`config.mk`:
```
export PLATFORM = asap7
export DESIGN_NAME = ascii_write_buffer
export DESIGN_NICKNAME = d
export VERILOG_FILES = /design/src/rtl/ascii_pkg.sv /design/src/rtl/ascii_fifo.sv /design/src/rtl/ascii_write_buffer.sv
export SDC_FILE = /design/constraint.sdc
export NUM_CORES = 1
export LEC_CHECK = 0
export BUFFER_PORTS_ARGS = -buffer_cell BUFx2_ASAP7_75t_R
export CORE_MARGIN = 1
export CORE_UTILIZATION = 55
export CORNER = WC
export DETAILED_ROUTE_END_ITERATION = 8
export GPL_TIMING_DRIVEN = 1
export PLACE_DENSITY = 0.84
export REMOVE_ABC_BUFFERS = 1
export SYNTH_ARGS = -nofsm -noshare
export SYNTH_HDL_FRONTEND = slang
export SYNTH_HIERARCHICAL = 1
export SYNTH_MINIMUM_KEEP_SIZE = 0
export SYNTH_SLANG_ARGS = --single-unit
```
`constraint.sdc`:
```
# times in ps, capacitances in fF
create_clock -name clk -period 914 [get_ports clk]
set_input_delay 91.4 -clock clk [delete_from_list [all_inputs] [get_ports clk]]
set_output_delay 91.4 -clock clk [all_outputs]
set_load 0.5 [all_outputs]
```
`src/rtl/ascii_pkg.sv`:
```
// Shared definitions for the ASCII write buffer.
//   state_t              : FSM state encoding (CLEAR exists only when
//                          ASCII_WRITE_BUFFER_CLEAR_EN is defined)
//   BLANK_CHAR           : character written by a screen clear
//   DEFAULT_SCREEN_CELLS : cells swept by a clear (80x60 text screen)
package ascii_pkg;

`ifdef ASCII_WRITE_BUFFER_CLEAR_EN
  typedef enum logic [1:0] {
    IDLE  = 2'd0,
    DRAIN = 2'd1,
    CLEAR = 2'd2
  } state_t;
`else
  typedef enum logic [1:0] {
    IDLE  = 2'd0,
    DRAIN = 2'd1
  } state_t;
`endif

  localparam logic [7:0] BLANK_CHAR           = 8'h20;
  localparam int         DEFAULT_SCREEN_CELLS = 4800;

endpackage

```
`src/rtl/ascii_fifo.sv`:
```
// Synchronous FIFO holding pending character-RAM writes.
// Ports:
//   clk, rst   : clock, synchronous active-high reset
//   push       : store push_data at the tail (ignored when full)
//   pop        : discard the head entry (ignored when empty)
//   push_data  : entry to store
//   head_data  : entry at the head (valid when empty=0)
//   full/empty : occupancy flags derived from the registered count
//   count      : number of stored entries, 0..DEPTH
// DEPTH must be a power of two (2..64) so the pointers wrap naturally.
module ascii_fifo #(
  parameter int DEPTH = 8,
  parameter int WIDTH = 21
) (
  input  logic                   clk,
  input  logic                   rst,
  input  logic                   push,
  input  logic                   pop,
  input  logic [WIDTH-1:0]       push_data,
  output logic [WIDTH-1:0]       head_data,
  output logic                   full,
  output logic                   empty,
  output logic [$clog2(DEPTH):0] count
);

  localparam int            PW      = $clog2(DEPTH);
  localparam logic [PW:0]   DEPTH_C = (PW + 1)'(DEPTH);

  logic [WIDTH-1:0] mem [DEPTH];
  logic [PW-1:0]    head;
  logic [PW-1:0]    tail;
  logic             push_ok;
  logic             pop_ok;

  assign push_ok   = push && !full;
  assign pop_ok    = pop && !empty;
  assign full      = (count == DEPTH_C);
  assign empty     = (count == '0);
  assign head_data = mem[head];

  // Storage carries no reset; only entries between head and tail are ever read.
  always_ff @(posedge clk) begin
    if (push_ok) begin
      mem[tail] <= push_data;
    end
  end

  always_ff @(posedge clk) begin
    if (rst) begin
      head  <= '0;
      tail  <= '0;
      count <= '0;
    end else begin
      if (push_ok) begin
        tail <= tail + 1'b1;
      end
      if (pop_ok) begin
        head <= head + 1'b1;
      end
      if (push_ok && !pop_ok) begin
        count <= count + 1'b1;
      end else if (pop_ok && !push_ok) begin
        count <= count - 1'b1;
      end
    end
  end

endmodule

```
`src/rtl/ascii_write_buffer.sv`:
```
// Buffers core store-to-VGA writes and replays them into the character RAM,
// optionally sweeping the whole screen with blanks on request.
// Optional feature macro: ASCII_WRITE_BUFFER_CLEAR_EN (screen clear support).
// Ports:
//   clk, rst            : clock, synchronous active-high reset
//   wr_en               : one store per asserted cycle (dropped while full)
//   wr_address          : target character cell
//   wr_data             : store data, bits [7:0] are the character
//   clear_req           : single-cycle request to blank the screen
//   char_ready          : character RAM accepts a write this cycle
//   char_write_en       : registered write strobe to the character RAM
//   char_write_address  : registered write address
//   char_write_data     : registered write character
//   full                : FIFO full
//   busy                : work pending (FSM active, FIFO non-empty or clear pending)
//   overflow            : sticky flag, a store was dropped; cleared only by rst
module ascii_write_buffer
  import ascii_pkg::*;
#(
  parameter int DEPTH        = 8,
  parameter int ADDR_WIDTH   = 13,
  parameter int SCREEN_CELLS = DEFAULT_SCREEN_CELLS
) (
  input  logic                  clk,
  input  logic                  rst,
  input  logic                  wr_en,
  input  logic [ADDR_WIDTH-1:0] wr_address,
  input  logic [31:0]           wr_data,
  input  logic                  clear_req,
  input  logic                  char_ready,
  output logic                  char_write_en,
  output logic [ADDR_WIDTH-1:0] char_write_address,
  output logic [7:0]            char_write_data,
  output logic                  full,
  output logic                  busy,
  output logic                  overflow
);

  localparam int                    CW        = $clog2(DEPTH) + 1;
  localparam int                    EW        = ADDR_WIDTH + 8;
  localparam logic [CW-1:0]         ONE_ENTRY = CW'(1);
  localparam logic [ADDR_WIDTH-1:0] LAST_CELL = ADDR_WIDTH'(SCREEN_CELLS - 1);

  state_t                state;
  logic                  push;
  logic                  pop;
  logic                  last_pop;
  logic                  fifo_empty;
  logic [CW-1:0]         fifo_count;
  logic [EW-1:0]         head_entry;
  logic [ADDR_WIDTH-1:0] head_address;
  logic [7:0]            head_char;
  logic                  unused_inputs;

`ifdef ASCII_WRITE_BUFFER_CLEAR_EN
  logic                  clear_pending;
  logic [ADDR_WIDTH-1:0] sweep_addr;
`endif

  // Upper store bits and, in the default build, clear_req carry no function.
  assign unused_inputs = ^{wr_data[31:8], clear_req, LAST_CELL};

  // Acceptance looks only at the registered full flag, so a push arriving
  // while full is dropped even if the same cycle pops an entry.
  assign push = wr_en && !full;

  // IDLE issues the first write itself so a store reaches the RAM one edge
  // after it lands in the FIFO; entries are never bypassed around the FIFO.
  assign pop      = char_ready && !fifo_empty && (state == IDLE || state == DRAIN);
  assign last_pop = pop && !push && (fifo_count == ONE_ENTRY);

  assign {head_address, head_char} = head_entry;

  ascii_fifo #(
    .DEPTH (DEPTH),
    .WIDTH (EW)
  ) u_fifo (
    .clk       (clk),
    .rst       (rst),
    .push      (push),
    .pop       (pop),
    .push_data ({wr_address, wr_data[7:0]}),
    .head_data (head_entry),
    .full      (full),
    .empty     (fifo_empty),
    .count     (fifo_count)
  );

  always_ff @(posedge clk) begin
    if (rst) begin
      state              <= IDLE;
      char_write_en      <= 1'b0;
      char_write_address <= '0;
      char_write_data    <= '0;
      overflow           <= 1'b0;
`ifdef ASCII_WRITE_BUFFER_CLEAR_EN
      clear_pending      <= 1'b0;
      sweep_addr         <= '0;
`endif
    end else begin
      char_write_en <= 1'b0;
      if (wr_en && full) begin
        overflow <= 1'b1;
      end
`ifdef ASCII_WRITE_BUFFER_CLEAR_EN
      if (clear_req) begin
        clear_pending <= 1'b1;
      end
`endif
      case (state)
        IDLE: begin
          if (!fifo_empty) begin
            if (pop) begin
              char_write_en      <= 1'b1;
              char_write_address <= head_address;
              char_write_data    <= head_char;
            end
            state <= last_pop ? IDLE : DRAIN;
          end
`ifdef ASCII_WRITE_BUFFER_CLEAR_EN
          else if (clear_pending) begin
            // Stores queued before the request are already out by now.
            sweep_addr <= '0;
            state      <= CLEAR;
          end
`endif
        end
        DRAIN: begin
          if (pop) begin
            char_write_en      <= 1'b1;
            char_write_address <= head_address;
            char_write_data    <= head_char;
          end
          if (fifo_empty || last_pop) begin
            state <= IDLE;
          end
        end
`ifdef ASCII_WRITE_BUFFER_CLEAR_EN
        CLEAR: begin
          // A fresh request restarts the sweep instead of queueing another.
          if (clear_req) begin
            sweep_addr <= '0;
          end else if (char_ready) begin
            char_write_en      <= 1'b1;
            char_write_address <= sweep_addr;
            char_write_data    <= BLANK_CHAR;
            if (sweep_addr == LAST_CELL) begin
              sweep_addr    <= '0;
              clear_pending <= 1'b0;
              state         <= IDLE;
            end else begin
              sweep_addr <= sweep_addr + 1'b1;
            end
          end
        end
`endif
        default: state <= IDLE;
      endcase
    end
  end

`ifdef ASCII_WRITE_BUFFER_CLEAR_EN
  assign busy = (state != IDLE) || !fifo_empty || clear_pending;
`else
  assign busy = (state != IDLE) || !fifo_empty;
`endif

endmodule

```
==> impl_metrics.json, run 1 <==
{
  "dpl.hpwl_um": 1590,
  "grt_max_degree": 85,
  "overflow": 0,
  "layout_commonest_cell": "DFFHQNx1",
  "crit_cells": 7,
  "crit_path_top_delay_cell": "BUFx3",
  "place_congestion": 0.539,
  "cp-start-kind": "flop",
  "path_buf_inv": 1,
  "r2r_slack_ps": 208,
  "status": "finished, final reports clean",
  "synthCells": 1104,
  "critPathMaxFanout": 41,
  "syn-cell-area_sq_um": 147,
  "timing.final.crit_share_pct": 77.2,
  "drt-total-wl_um": 2780,
  "die_w_um": 18.4,
  "rsz0062_at_grt": "false",
  "cpMostUsedCell": "NOR2x1",
  "slew-limit-headroom_pct": 16.7,
  "r2r_cells": 7,
  "avgSynthCellArea_sq_um": 0.133,
  "cts_root_buffer": "BUFx4",
  "layout_common_cells": "203 x DFFHQNx1, 148 x AOI21x1, 103 x AO21x1",
  "fmax_mhz": 1420,
  "seq_area_frac_synth_pct": 40.6,
  "power_uw": 783,
  "die_area_sq_um": 337,
  "critPathMaxStageDelay_ps": 147,
  "crit_start": "u_fifo/count[0]$_SDFFE_PP0P_",
  "cts_max_path_buffers": 3,
  "fp-row-count": 60,
  "crit_type": "flop to flop",
  "wl_per_cell_um": 2.24,
  "min_period_ps": 706,
  "required_ps": 1029,
  "ios": 75,
  "nets": 1154,
  "antennaDiodeCount": 0,
  "cts_setup_buffers": 0,
  "vias": 9625,
  "path_delay_family": "simple AND/OR/NAND/NOR gates",
  "leakage_uw": 1.75,
  "ys_types": 35,
  "fin_worst_skew_ps": 10.8,
  "pre_cts_slack_ps": 229,
  "layout-drive-gt1-share_pct": 34.9,
  "io_buffers": 49,
  "n_fill_cell": 1301,
  "initial_utilization_pct": 55.8,
  "drt-pass1-iter-count": 4,
  "crit_path_end": "u_fifo/mem[1][10]$_DFFE_PP_",
  "worstReg2RegStart": "u_fifo/count[0]$_SDFFE_PP0P_",
  "grt_pass1_wl_um": 4370,
  "coreArea_sq_um": 264,
  "path_clk_slew_ps": 24,
  "layout_setup_ws_ps": 208,
  "hold_viol": 0,
  "cp-end-kind": "flop",
  "cts_tree": "done",
  "tightestPinTransition_ps": 267,
  "drc": 0,
  "power-per-cell-area_mw_per_mm2": 5190,
  "cts-buffers-inserted": 25,
  "first_global_vias": 8781,
  "cts_sinks": 205,
  "area_delta_synth_final_pct": 2.41,
  "hold_path_class": "input port to flop",
  "peakVddDrop_mv": 3.36,
  "r2r_end": "u_fifo/mem[1][10]$_DFFE_PP_",
  "maxSlewViolCount": 0,
  "ys_warn_count": 33,
  "cp.arrival_ps": 821,
  "insertion_delay_ps": 141,
  "die_y_um": 18.4,
  "viasPerCell": 7.75,
  "path_cells": "NAND3x2 > NOR2x1 > NOR2x1 > OA211x2 > BUFx3 > AND3x1 > AO21x1",
  "ant_nets": 0,
  "finalSetupViolCount": 0,
  "grt_usage_pct": 9.75,
  "cap_viol_max_count": 0,
  "synth-seq-cells": 205,
  "cts-htree-levels": 1,
  "drt-initial-drc-count": 269
}
[kinds of logic (layout without fill, tap and decap cells)]
family,count (synthesis),count (layout),synth area share [%]
flip-flops,205,205,40.6
XOR/XNOR,2,2,0.228
adder cells (fa/ha/maj),1,1,0.139
buffers and inverters,224,242,12.3
AO/OA/AOI/OAI,485,485,35.4
AND/OR/NAND/NOR,187,187,11.4
[cell usage after synthesis, drive strengths merged]
| cell | number | area, sq um |
|---|---|---|
| NAND3 | 1 | 0.292 |
| AO21 | 193 | 18.2 |
| OAI21 | 24 | 2.80 |
| XNOR2 | 1 | 0.175 |
| AOI221 | 1 | 0.204 |
| INV | 106 | 4.71 |
| OR3 | 45 | 3.94 |
| FA | 1 | 0.204 |
| XOR2 | 1 | 0.160 |
| OA21 | 25 | 2.55 |
| OR4 | 1 | 0.102 |
| AOI211 | 2 | 0.350 |
| AND4 | 1 | 0.102 |
| AND2 | 17 | 1.55 |
| OR5 | 1 | 0.117 |
| AOI21 | 148 | 17.3 |
| AND3 | 25 | 2.20 |
| DFFHQN | 205 | 59.8 |
| OR2 | 23 | 2.01 |
| NOR2 | 6 | 0.525 |
| NAND2 | 67 | 5.92 |
| OA211 | 91 | 10.6 |
| BUF | 118 | 13.4 |
| AO22 | 1 | 0.131 |
[layout make-up]
cell class / instances / area, sq um / area share, %
sequential: 205 / 59.8 / 39.7
clock inverter: 1 / 0.0729 / 0.0483
inverter: 106 / 4.72 / 3.13
multi-input combinational: 675 / 69.4 / 46.0
clock buffer: 45 / 6.53 / 4.33
tap: 120 / 3.50 / 2.32
timing repair buffer: 90 / 6.79 / 4.50
[layer usage]
layer / up-vias / wire, um / global-route usage, %
M6: 0 / 0 / 0
M5: 0 / 55 / 1.44
M4: 58 / 286 / 1.64
M1: 3758 / - / -
M3: 555 / 1380 / 20.5
M7: - / 0 / 0
M2: 5254 / 1060 / 23.8
[power breakdown]
group	switching, uW	leakage [uW]	total [uW]	internal, uW
sequential	40.6	0.641	345	304
combinational	113	0.988	262	147
clock	73.8	0.119	176	102
[worst min path at each step]
stage | from | end | slack [ps] | cells after the start
3_5_place_dp | u_fifo/mem[1][6]$_DFFE_PP_ | u_fifo/mem[1][6]$_DFFE_PP_ | 97 | 2
3_3_place_gp | u_fifo/mem[1][19]$_DFFE_PP_ | u_fifo/mem[1][19]$_DFFE_PP_ | 96 | 2
2_1_floorplan | rst | state[0]$_SDFFE_PP0P_ | 84 | 1
4_1_cts | wr_address[4] | u_fifo/mem[0][12]$_DFFE_PP_ | 0.5 | 2
5_1_grt | wr_en | overflow$_SDFFE_PP0P_ | 6 | 3
6_report | wr_en | overflow$_SDFFE_PP0P_ | 13 | 3
[worst min-delay path, delay by kind of cell]
family | cells | cell delay, ps
AO/OA/AOI/OAI | 1 | 30
buffers and inverters | 1 | 24
AND/OR/NAND/NOR | 1 | 28
[through the flow]
stage               hold WS, ps  cells  area (sq um)  util (%)  TNS (ps)
floorplan                  84.4    986           134         -     -4662
global placement           96.5   1172           143      53.9         0
detailed placement         96.9   1172           143      53.9         0
CTS                       0.535   1239           151      57.0         0
global route               6.46   1242           151      57.1         0
finish                     12.6   1242           151      57.1         0
[repair_timing]
item | 4_1_cts | 5_1_grt
hold buffers | 21 | 3
resized for setup | 0 | 0
endpoints found under the hold margin | 47 | 9
[sequential cells by signal, summed over array words and instances (netlist names), named ones only]
register,flops
char_write_address,13
overflow,1
char_write_data,8
state,1
u_fifo/head,3
u_fifo/count,4
u_fifo/mem,168
char_write_en,1
u_fifo/tail,3
No activity file was read; power rests on OpenSTA's default activity.
==> run 2, diff against run 1 <==
--- a/config.mk
+++ b/config.mk
@@ -11,7 +11,7 @@
 export CORNER = WC
 export DETAILED_ROUTE_END_ITERATION = 8
 export GPL_TIMING_DRIVEN = 1
-export PLACE_DENSITY = 0.84
+export PLACE_DENSITY = 0.87
 export REMOVE_ABC_BUFFERS = 1
 export SYNTH_ARGS = -nofsm -noshare
 export SYNTH_HDL_FRONTEND = slang
==> constraint.sdc (replaced) <==
# times in ps, capacitances in fF
create_clock -name clk -period 620 [get_ports clk]
set_input_delay 62 -clock clk [delete_from_list [all_inputs] [get_ports clk]]
set_output_delay 62 -clock clk [all_outputs]
set_load 0.5 [all_outputs]
==> impl_metrics.json, run 2 (synthesis results as in run 1) <==
{
  "largest_reg_flops": 168,
  "status": "finished, final reports clean",
  "drt-total-wl_um": 2900,
  "place_congestion": 0.553,
  "cts_resized": 0,
  "vias": 10006,
  "die_area_sq_um": 337,
  "initial_utilization_pct": 55.8,
  "r2r_slack_ps": 51,
  "layout_common_cells": "203 x DFFHQNx1, 148 x AOI21x1, 136 x BUFx2",
  "drt-pass1-iter-count": 4,
  "power_uw": 1140,
  "nets": 1204,
  "drc": 0,
  "critPathMaxFanout": 26,
  "antennaDiodeCount": 0,
  "overflow": 0,
  "cp-end-kind": "primary output",
  "drt-initial-drc-count": 194,
  "layout_commonest_cell": "DFFHQNx1",
  "fmax_mhz": 1740,
  "finalSetupViolCount": 0,
  "top_register": "u_fifo/mem",
  "grt_usage_pct": 10.1,
  "cap_viol_max_count": 0,
  "peakVddDrop_mv": 5.06,
  "placed_area_sq_um": 143,
  "die_y_um": 18.4,
  "reg_top3": "u_fifo/mem x168, char_write_address x13, char_write_data x8",
  "coreArea_sq_um": 264,
  "finalInstanceArea_sq_um": 154,
  "insertion_delay_ps": 142,
  "fp-row-count": 60,
  "hold_path_class": "input port to flop",
  "cts_tree": "done",
  "wl_per_cell_um": 2.25,
  "cts-buffers-inserted": 25,
  "ios": 75,
  "cp-start-kind": "flop",
  "viasPerCell": 7.77,
  "tightestPinTransition_ps": 255,
  "required_ps": 558,
  "rsz0062_at_grt": "false",
  "leakage_uw": 1.79,
  "maxSlewViolCount": 0,
  "path_clk_slew_ps": 23,
  "dpl.hpwl_um": 1670,
  "cts-htree-levels": 1,
  "first_global_vias": 8951,
  "r2r_cells": 7,
  "grt_max_degree": 60,
  "io_buffers": 49,
  "cts_sinks": 205,
  "cts_max_path_buffers": 3,
  "power-per-cell-area_mw_per_mm2": 7410,
  "min_period_ps": 575,
  "area_delta_synth_final_pct": 4.55,
  "cts_setup_buffers": 0,
  "cp.arrival_ps": 513,
  "min_from": "wr_en",
  "timing.final.crit_share_pct": 92.7,
  "cts_root_buffer": "BUFx4",
  "die_w_um": 18.4,
  "hold_viol": 0,
  "grt_pass1_wl_um": 4510,
  "ant_nets": 0,
  "layout-drive-gt1-share_pct": 37.5,
  "worstReg2RegStart": "u_fifo/count[0]$_SDFFE_PP0P_",
  "whs_path_depth": 4,
  "r2r_end": "u_fifo/mem[4][3]$_DFFE_PP_",
  "hold_end": "overflow$_SDFFE_PP0P_",
  "slew-limit-headroom_pct": 20.3,
  "fin_worst_skew_ps": 12.0,
  "crit_type": "flop to primary output"
}
==> run 2: cell types whose count changed in the layout (fill, tap and decap cells not counted) <==
cell,previous run,this run
BUFx5,2,4
BUFx4f,9,7
BUFx6f,1,2
BUFx10,4,2
BUFx2,89,136
==> run 2: final cells by class <==
type / count / area (sq um)
inverter: 106 / 4.72
timing repair buffer: 140 / 10.6
clock buffer: 41 / 5.89
tap: 120 / 3.50
sequential: 205 / 59.8
fill: 1274 / 110
multi-input combinational: 675 / 69.4
clock inverter: 1 / 0.0729
==> run 2: power by group <==
group / internal (uW) / total [uW] / switching (uW)
registers: 448 / 505 / 56.3
logic: 221 / 394 / 172
clock network: 136 / 242 / 106
==> run 2: layer usage <==
metal | GRT usage [%] | vias up | routed length, um
M7 | 0 | - | 0
M6 | 0 | 0 | 0
M5 | 1.31 | 0 | 51
M4 | 1.72 | 58 | 325
M3 | 21.2 | 638 | 1440
M2 | 24.6 | 5457 | 1080
M1 | - | 3853 | -
==> run 2: worst max-delay path, stage by stage, from the launching register on <==
cell and delay [ps]:
DFFHQNx1 123, AND4x1 77, BUFx2 107, NAND2x1 27, BUFx2 37
==> run 2: metrics by stage <==
step | util, % | setup TNS [ps] | hold slack, ps | instances | setup WS, ps
floorplan | - | -38226 | 55.0 | 986 | -516
global placement | 54.2 | 0 | 89.5 | 1178 | 80.2
detailed placement | 54.2 | 0 | 89.0 | 1178 | 67.7
CTS | 58.2 | 0 | 0.929 | 1285 | 48.2
global route | 58.3 | 0 | 3.96 | 1288 | 23.6
finish | 58.3 | 0 | 8.99 | 1288 | 45.2
==> run 2: worst max-delay path by stage <==
| stage | from | to | slack [ps] | cells past startpoint |
|---|---|---|---|---|
| after floorplan | flop | char_write_address[0]$_SDFFE_PP0P_ | -516 | 6 |
| after global placement | u_fifo/count[0]$_SDFFE_PP0P_ | u_fifo/tail[0]$_SDFFE_PP0P_ | 80 | 6 |
| after detailed placement | u_fifo/count[0]$_SDFFE_PP0P_ | u_fifo/count[2]$_SDFFE_PP0P_ | 68 | 10 |
| after CTS | u_fifo/count[0]$_SDFFE_PP0P_ | busy | 48 | 4 |
| after global routing | u_fifo/count[0]$_SDFFE_PP0P_ | busy | 24 | 4 |
| final | u_fifo/count[0]$_SDFFE_PP0P_ | busy | 45 | 4 |
==> run 2: what timing repair did <==
action | in CTS | in global routing
setup endpoints to repair | 0 | 0
hold endpoints to repair | 173 | 5
hold buffers | 65 | 3
==> run 3, diff against run 2 <==
--- a/config.mk
+++ b/config.mk
@@ -12,7 +12,6 @@
 export DETAILED_ROUTE_END_ITERATION = 8
 export GPL_TIMING_DRIVEN = 1
 export PLACE_DENSITY = 0.87
-export REMOVE_ABC_BUFFERS = 1
 export SYNTH_ARGS = -nofsm -noshare
 export SYNTH_HDL_FRONTEND = slang
 export SYNTH_HIERARCHICAL = 1
==> impl_metrics.json, run 3 (synthesis results as in run 1) <==
{
  "status": "finished, final reports clean",
  "largest_reg_flops": 168,
  "seqCellArea_sq_um": 59.8,
  "overflow": 0,
  "viasPerCell": 7.66,
  "cts_sinks": 205,
  "leakage_uw": 1.81,
  "synth.net_count": 1155,
  "timing.final.crit_share_pct": 90.9,
  "critPathMaxStageDelay_ps": 119,
  "first_global_vias": 8754,
  "cts_resized": 0,
  "tns_ps": 0,
  "layout_common_cells": "203 x DFFHQNx1, 148 x AOI21x1, 133 x BUFx2",
  "vias": 9896,
  "drt-pass1-iter-count": 4,
  "place_congestion": 0.561,
  "cts_max_path_buffers": 3,
  "fp-row-count": 60,
  "initial_utilization_pct": 55.8,
  "dp_cells": 1180,
  "dpl.hpwl_um": 1690,
  "grt_max_degree": 47,
  "antennaDiodeCount": 0,
  "layout_commonest_cell": "DFFHQNx1",
  "nets": 1205,
  "cts_tree": "done",
  "drt-total-wl_um": 2770,
  "multi_input_area_sq_um": 69.4,
  "grt_pass1_wl_um": 4400,
  "worst_hold_slack_ps": 11.0,
  "drc": 0,
  "io_buffers": 49,
  "top_register": "u_fifo/mem",
  "hold_viol": 0,
  "tightestPinTransition_ps": 274,
  "insertion_delay_ps": 140,
  "hold_path_class": "input port to flop",
  "peakVddDrop_mv": 4.27,
  "cp-end-kind": "flop",
  "layout-drive-gt1-share_pct": 37.7,
  "rsz0062_at_grt": "false",
  "drt-initial-drc-count": 305,
  "path_clk_slew_ps": 24,
  "required_ps": 734,
  "cap_viol_max_count": 0,
  "cts_root_buffer": "BUFx4",
  "n_fill_cell": 1294,
  "ios": 75,
  "coreArea_sq_um": 264,
  "crit_path_top_delay_cell": "DFFHQNx1",
  "die_w_um": 18.4,
  "placed_area_sq_um": 143,
  "path_cells": "NAND3x2 > NOR2x1 > NOR2x1 > OA211x2 > BUFx5 > AND3x1 > AO21x1",
  "area_delta_synth_final_pct": 5.15,
  "ant_nets": 0,
  "cp-start-kind": "flop",
  "maxSlewViolCount": 0,
  "die_y_um": 18.4,
  "die_area_sq_um": 337,
  "fmax_mhz": 1780,
  "cpMostUsedCell": "NOR2x1",
  "grt_usage_pct": 9.76,
  "critPathMaxFanout": 34,
  "cp.arrival_ps": 677,
  "cts-buffers-inserted": 25,
  "reg_top3": "u_fifo/mem x168, char_write_address x13, char_write_data x8",
  "finalInstanceArea_sq_um": 155,
  "min_period_ps": 563,
  "cts-htree-levels": 1,
  "slew-limit-headroom_pct": 14.3,
  "instances_no_fill": 1292,
  "fin_worst_skew_ps": 9.64,
  "crit_type": "flop to flop",
  "power-per-cell-area_mw_per_mm2": 7470,
  "finalSetupViolCount": 0,
  "wl_per_cell_um": 2.14,
  "final_util_pct": 58.6
}
-- run 3: changes by cell type in the layout (fill, tap and decap cells not counted), sizes merged --
cell	before	now
BUF	181	186
INV	107	106
-- run 3: path summary, 6_finish.rpt --
path / depth (start not counted) / slack (ps) / start / to
worst min register to register: 2 / 98 / u_fifo/mem[1][13]$_DFFE_PP_ / u_fifo/mem[1][13]$_DFFE_PP_
worst max-delay path: 7 / 57 / u_fifo/count[0]$_SDFFE_PP0P_ / u_fifo/mem[1][20]$_DFFE_PP_
worst min-delay path: 4 / 11 / wr_address[12] / u_fifo/mem[1][20]$_DFFE_PP_
worst max register to register: 7 / 57 / u_fifo/count[0]$_SDFFE_PP0P_ / u_fifo/mem[1][20]$_DFFE_PP_
-- run 3: routing by layer --
metal  up-vias  global-route usage (%)  wire length [um]
M5           0                    1.90                67
M1        3858                       -                 -
M6           0                       0                 0
M4          65                    2.30               333
M3         617                    19.3              1330
M7           -                       0                 0
M2        5356                    24.2              1040
-- run 3: power by group --
group	switching [uW]	total (uW)	internal [uW]
registers	57.6	506	448
clock network	107	257	150
logic	170	394	223
total	335	1160	821
-- run 3: per-stage QoR --
stage / worst slack (ps) / total power [uW]
global placement: 79.9 / 896
detailed placement: 70.9 / 904
finish: 56.7 / 1160
CTS: 63.2 / 1160
floorplan: 91.9 / 889
global route: 39.4 / 1190
-- run 3: timing repair --
item,CTS,global route
endpoints found under the hold margin,175,11
setup buffers,0,0
hold buffers,63,4
-- run 3: worst max-delay path, delay by kind of cell (launching register included) --
family	cells	cell delay, ps
compound gates	2	106
buf+inv	1	93
simple gates	4	208
flops	1	119
-- run 3: cell type report --
class	count	area share, %
clock buffers	45	4.22
inverters	106	3.05
multi-input cells	675	44.8
flip-flops and latches	205	38.6
well taps	120	2.26
repair buffers	141	7.04
